**src/rtl/rob_queue.sv**
```systemverilog
// rob_queue: circular reorder buffer; allocates in program order, captures CDB results, presents head to commit
module rob_queue #(
    parameter int DEPTH       = 8,
    parameter int ROB_IDX_LEN = 3,
    parameter int XLEN        = 64,
    parameter int EXCEPT_LEN  = 6
) (
    input  logic                   clk_i,
    input  logic                   rst_i,
    input  logic                   flush_i,
    input  logic                   issue_valid_i,
    output logic                   issue_ready_o,
    input  logic [31:0]            issue_instr_i,
    input  logic [XLEN-1:0]        issue_pc_i,
    input  logic [4:0]             issue_rd_idx_i,
    input  logic                   issue_res_ready_i,
    input  logic                   issue_except_raised_i,
    input  logic [EXCEPT_LEN-1:0]  issue_except_code_i,
    output logic [ROB_IDX_LEN-1:0] issue_idx_o,
    input  logic                   cdb_valid_i,
    input  logic [ROB_IDX_LEN-1:0] cdb_idx_i,
    input  logic [XLEN-1:0]        cdb_value_i,
    input  logic                   cdb_except_raised_i,
    input  logic [EXCEPT_LEN-1:0]  cdb_except_code_i,
    output logic                   comm_valid_o,
    input  logic                   comm_ready_i,
    output logic [31:0]            comm_instr_o,
    output logic [XLEN-1:0]        comm_pc_o,
    output logic [4:0]             comm_rd_idx_o,
    output logic [XLEN-1:0]        comm_value_o,
    output logic                   comm_except_raised_o,
    output logic [EXCEPT_LEN-1:0]  comm_except_code_o,
    output logic [ROB_IDX_LEN-1:0] comm_head_idx_o
);
    localparam logic [ROB_IDX_LEN:0] L_FULL = (ROB_IDX_LEN+1)'(DEPTH);

    logic [DEPTH-1:0]       r_valid;
    logic [DEPTH-1:0]       r_res_ready;
    logic [31:0]            r_instr  [DEPTH];
    logic [XLEN-1:0]        r_pc     [DEPTH];
    logic [4:0]             r_rd     [DEPTH];
    logic [XLEN-1:0]        r_value  [DEPTH];
    logic                   r_exc    [DEPTH];
    logic [EXCEPT_LEN-1:0]  r_code   [DEPTH];
    logic [ROB_IDX_LEN-1:0] r_head;
    logic [ROB_IDX_LEN-1:0] r_tail;
    logic [ROB_IDX_LEN:0]   r_count;

    logic w_push;
    logic w_pop;
    logic w_cdb;
    logic w_head_ok;

    assign issue_ready_o   = r_count != L_FULL;
    assign issue_idx_o     = r_tail;
    assign comm_head_idx_o = r_head;
    assign w_head_ok       = r_valid[r_head] & r_res_ready[r_head];
    assign w_push          = issue_valid_i & issue_ready_o;
    assign w_pop           = w_head_ok & comm_ready_i;
    assign w_cdb           = cdb_valid_i & r_valid[cdb_idx_i] & ~r_res_ready[cdb_idx_i];

    // Head entry presented to commit, zeroed while not committable
    always_comb begin
        comm_valid_o         = w_head_ok;
        comm_instr_o         = w_head_ok ? r_instr[r_head] : '0;
        comm_pc_o            = w_head_ok ? r_pc[r_head]    : '0;
        comm_rd_idx_o        = w_head_ok ? r_rd[r_head]    : '0;
        comm_value_o         = w_head_ok ? r_value[r_head] : '0;
        comm_except_raised_o = w_head_ok ? r_exc[r_head]   : 1'b0;
        comm_except_code_o   = w_head_ok ? r_code[r_head]  : '0;
    end

    // Occupancy state: pointers, count and per-entry valid/ready flags; flush behaves like reset
    always_ff @(posedge clk_i or posedge rst_i) begin
        if (rst_i) begin
            r_valid     <= '0;
            r_res_ready <= '0;
            r_head      <= '0;
            r_tail      <= '0;
            r_count     <= '0;
        end else if (flush_i) begin
            r_valid     <= '0;
            r_res_ready <= '0;
            r_head      <= '0;
            r_tail      <= '0;
            r_count     <= '0;
        end else begin
            if (w_cdb) r_res_ready[cdb_idx_i] <= 1'b1;
            if (w_pop) begin
                r_valid[r_head] <= 1'b0;
                r_head          <= r_head + 1'b1;
            end
            if (w_push) begin
                r_valid[r_tail]     <= 1'b1;
                r_res_ready[r_tail] <= issue_res_ready_i | issue_except_raised_i;
                r_tail              <= r_tail + 1'b1;
            end
            if (w_push && !w_pop) r_count <= r_count + 1'b1;
            else if (w_pop && !w_push) r_count <= r_count - 1'b1;
        end
    end

    // Entry payload; only meaningful while the entry is valid, so no reset is needed
    always_ff @(posedge clk_i) begin
        if (!flush_i && w_push) begin
            r_instr[r_tail] <= issue_instr_i;
            r_pc[r_tail]    <= issue_pc_i;
            r_rd[r_tail]    <= issue_rd_idx_i;
            r_value[r_tail] <= '0;
            r_exc[r_tail]   <= issue_except_raised_i;
            r_code[r_tail]  <= issue_except_code_i;
        end
        if (!flush_i && w_cdb) begin
            r_value[cdb_idx_i] <= cdb_value_i;
            r_exc[cdb_idx_i]   <= cdb_except_raised_i;
            r_code[cdb_idx_i]  <= cdb_except_code_i;
        end
    end
endmodule
```
**config.mk**
```make
export PLATFORM = ihp-sg13g2
export DESIGN_NAME = rob_queue
export DESIGN_NICKNAME = d
export VERILOG_FILES = /design/src/rtl/rob_queue.sv
export SDC_FILE = /design/constraint.sdc
export NUM_CORES = 2
export LEC_CHECK = 0
export BUFFER_PORTS_ARGS = -buffer_cell sg13g2_buf_2
export CAP_MARGIN = 20
export CELL_PAD_IN_SITES_DETAIL_PLACEMENT = 1
export CELL_PAD_IN_SITES_GLOBAL_PLACEMENT = 1
export CORE_ASPECT_RATIO = 1.4
export CORE_MARGIN = 20
export CORE_UTILIZATION = 50
export CTS_BUF_LIST = sg13g2_buf_4 sg13g2_buf_8
export DETAILED_ROUTE_END_ITERATION = 6
export PLACE_DENSITY = 0.77
export SLEW_MARGIN = 20
export SYNTH_ARGS = -nofsm -noshare
export SYNTH_HDL_FRONTEND = slang
export SYNTH_SLANG_ARGS = --single-unit
```
**constraint.sdc**
```tcl
create_clock -name clk_i -period 3.9 [get_ports clk_i]
set_input_delay 0.195 -clock clk_i [delete_from_list [all_inputs] [get_ports clk_i]]
set_output_delay 0.195 -clock clk_i [all_outputs]
set_load 0.02 [all_outputs]
```
==> results.yml <==
global_route:
  grt_antenna_before_repair: 2
  global_route.peak_usage_layer: "Metal2"
  grt_pass1_wl_microns: 420000
  metal3_track_utilization_from_global_routing: 0.182
  global_route.usage.metal2: 0.306
  grt_start_max_net_pins: 17
  grt_use_metal4: 0.00236
  vias_in_the_first_global_route: 53359
  grtUsageTotal: 0.120
  gr_ovfl_total: 0
logic_synthesis:
  netlist_top_cells_area: "sg13g2_dfrbpq_1 (54%), sg13g2_mux2_1 (17%), sg13g2_nand2_1 (5.5%), sg13g2_o21ai_1 (4.1%), sg13g2_buf_8 (3.7%)"
  dominantRegCellSynth: "sg13g2_dfrbpq_1"
  synth.cell_area_sq_mm: 0.127
  netlist.top_cell.by_area: "sg13g2_dfrbpq_1"
  netlist.area_leader.share: 0.541
  synthDistinctLibCells: 35
  synth-seq-area-share: 0.541
  synth-seq-cells: 1402
  post_synthesis_area_per_instance_sq_um: 21.0
  yosysWarnings: 1
  syn-instance-count: 6045
worst_hold_path:
  min_path_type: "in2reg"
timing:
  final_number_of_max_transition_violations: 0
  max_slew.worst_pin.slew_ps: 829
  final_hold_viol_count: 0
  fin_crit_sh: 0.830
  setup_total_negative_slack_ps: 0
  setup_repair_after_global_routing_missed_its_margin: "false"
  max_freq_ghz: 0.309
  fanout_violations: 1
  setup_viol_count_final: 0
  finalCriticalPeriod_ps: 3240
  fin_skew_ps: 18.4
  max_slew_margin: 0.669
final_layout:
  final_cell_mix: "sg13g2_dfrbpq_1 (1402), sg13g2_tiehi (1376), sg13g2_mux2_1 (1172)"
  final_util: 0.572
  area_delta_synth_final_pct: 13.7
  num-nets-final: 8414
  layout.cells.most_common: "sg13g2_dfrbpq_1"
  num-fill-cells: 15582
  final_layout_size_suffix_gt1_frac: 0.0809
  fin_area_sq_mm: 0.144
run_status:
  violated_checks: "fanout limit"
  status: "finished with violations"
clock_tree:
  postCtsSetupBuffers: 0
  clock_path_buffers: 4
  numCtsBuffers: 225
  clock_tree_from_tritoncts: "done"
  clock_tree.root_cell: "sg13g2_buf_8"
  clkTransAtPathRegs_ps: 30
  h-tree-depth: 5
  insertion_delay_ps: 520
  tritoncts_num_sinks: 1402
setup_path:
  worst_setup_path_start_kind: "register"
  critical_path_peak_fanout: 8
  crit_path_end: "comm_pc_o[7]"
  critical_path_arrival_ps: 3040
  ff2ff_setup_slack_ps: 1290
  required_ps: 3700
  crit_start: "comm_head_idx_o[1]$_DFFE_PP0P_"
  worstSetupEndpointType: "output port"
  count_of_cells_along_the_worst_register_to_register_path: 9
  regToRegStartpoint: "r_res_ready[4]$_DFF_PP0_"
  crit_type: "reg2out"
  regToRegEndpoint: "r_code[0][5]$_DFFE_PP_"
placed_design:
  postPlaceCellArea_sq_mm: 0.136
  routabilityCongestion: 0.502
  numPortBuffers: 368
  dp_hpwl_microns: 215000
drt:
  route.final.wire_length_microns: 282000
  firstDrtPassIters: 5
  drt_first_iter_violations: 2257
  drt-vias-per-instance: 6.02
  number_of_remaining_drc_errors: 0
  ant_nets: 0
  total_via_count_after_detailed_routing: 49612
  route.detailed.wl_per_inst_microns: 34.2
die:
  rows: 157
  floorplan.die.height_microns: 636
  top_level_pins: 369
  initial_core_util: 0.503
  core_sq_mm: 0.253
  die_w_microns: 466
  tapCellCount: 0
  dieArea_sq_mm: 0.297
power:
  p_leak_nw: 6830
  vdd.ir_drop.worst_uv: 8030
  finalPower_w: 0.0336
  p_per_area_mw_per_mm2: 232
flow_run:
  drv.max_cap_violation_count: 0
## worst min-delay path by stage
stage	startpoint	endpoint	cells past startpoint
4_1_cts	cdb_idx_i[0]	r_res_ready[3]$_DFF_PP0_	4
2_1_floorplan	r_value[2][0]$_SDFFCE_PN0P_	r_value[2][0]$_SDFFCE_PN0P_	2
5_1_grt	cdb_idx_i[0]	r_res_ready[3]$_DFF_PP0_	4
6_report	cdb_idx_i[0]	r_res_ready[3]$_DFF_PP0_	4
3_5_place_dp	r_value[2][36]$_SDFFCE_PN0P_	r_value[2][36]$_SDFFCE_PN0P_	2
3_3_place_gp	r_value[2][59]$_SDFFCE_PN0P_	r_value[2][59]$_SDFFCE_PN0P_	2
## final cells by class
class | instances | area (sq um) | share of cell area
repair buffers | 1289 | 11800 | 0.0819
inverters | 75 | 408 | 0.00283
clock buffers | 243 | 5730 | 0.0397
multi-input cells | 3856 | 47800 | 0.331
tie cells | 1376 | 9990 | 0.0691
diodes | 1 | 5.44 | 0.0000377
flip-flops and latches | 1402 | 68700 | 0.475
## metrics by stage
| step | hold slack, ps | instances | setup WS [ps] |
|---|---|---|---|
| detailed placement | 284 | 7809 | 1040 |
| finish | 91.7 | 8242 | 665 |
| CTS | 12.5 | 8241 | 550 |
| floorplan | 267 | 7420 | 2380 |
| global placement | 276 | 7809 | 1160 |
| global route | 15.6 | 8241 | 317 |
## metal layers
| metal | up-vias | wire length (microns) |
|---|---|---|
| Metal4 | 0 | 6120 |
| Metal3 | 812 | 118000 |
| Metal5 | - | 0 |
| Metal1 | 25312 | - |
| Metal2 | 23488 | 157000 |
## Yosys cell counts (7+ instances only)
cell,count
sg13g2_dfrbpq_1,1402
sg13g2_or2_1,38
sg13g2_mux4_1,93
sg13g2_buf_8,197
sg13g2_xnor2_1,7
sg13g2_a22oi_1,208
sg13g2_buf_2,88
sg13g2_nor2_1,290
sg13g2_nor3_1,7
sg13g2_mux2_1,1172
sg13g2_o21ai_1,568
sg13g2_nor2b_1,9
sg13g2_buf_1,305
sg13g2_a21oi_1,94
sg13g2_buf_16,23
sg13g2_nor4_2,8
sg13g2_nand2b_1,10
sg13g2_a221oi_1,185
sg13g2_nand2_1,955
sg13g2_nand3b_1,7
sg13g2_inv_1,75
sg13g2_nand3_1,79
sg13g2_and2_1,65
sg13g2_buf_4,98
sg13g2_a21o_1,41
## state kept, by name (all words and copies together) (netlist names), 4 cells and up
register,count
r_pc,512
r_value,512
r_instr,256
r_code,48
r_rd,40
r_exc,8
r_res_ready,8
r_valid,8
r_count,4
## critical path, stage by stage (launching register included)
cell and delay (ps):
sg13g2_dfrbpq_1 290, sg13g2_buf_1 240, sg13g2_buf_1 250, sg13g2_buf_1 240, sg13g2_buf_1 300, sg13g2_buf_1 240
sg13g2_buf_1 290, sg13g2_mux2_1 220, sg13g2_a22oi_1 80, sg13g2_nor2_1 50, sg13g2_a221oi_1 140, sg13g2_nor2_1 70
sg13g2_buf_2 110
## power by group
| part | internal (W) | switching (W) | total (W) |
|---|---|---|---|
| combinational | 0.00155 | 0.00126 | 0.00281 |
| sequential | 0.0217 | 0.000614 | 0.0224 |
| clock | 0.00459 | 0.00379 | 0.00839 |
| total | 0.0279 | 0.00567 | 0.0336 |
## logic make-up after synthesis
kind of cell / synth area share
simple gates: 0.0897
flops: 0.541
mux: 0.195
compound gates: 0.0904
buf+inv: 0.0829
xor+xnor: 0.00103
other cells: 0.0000571
## repair_timing
action | 4_1_cts | 5_1_grt
endpoints found under the hold margin | 1386 | 0
hold buffers | 189 | 0
resized for setup | 0 | 0
(Power assumes the default switching activity.)
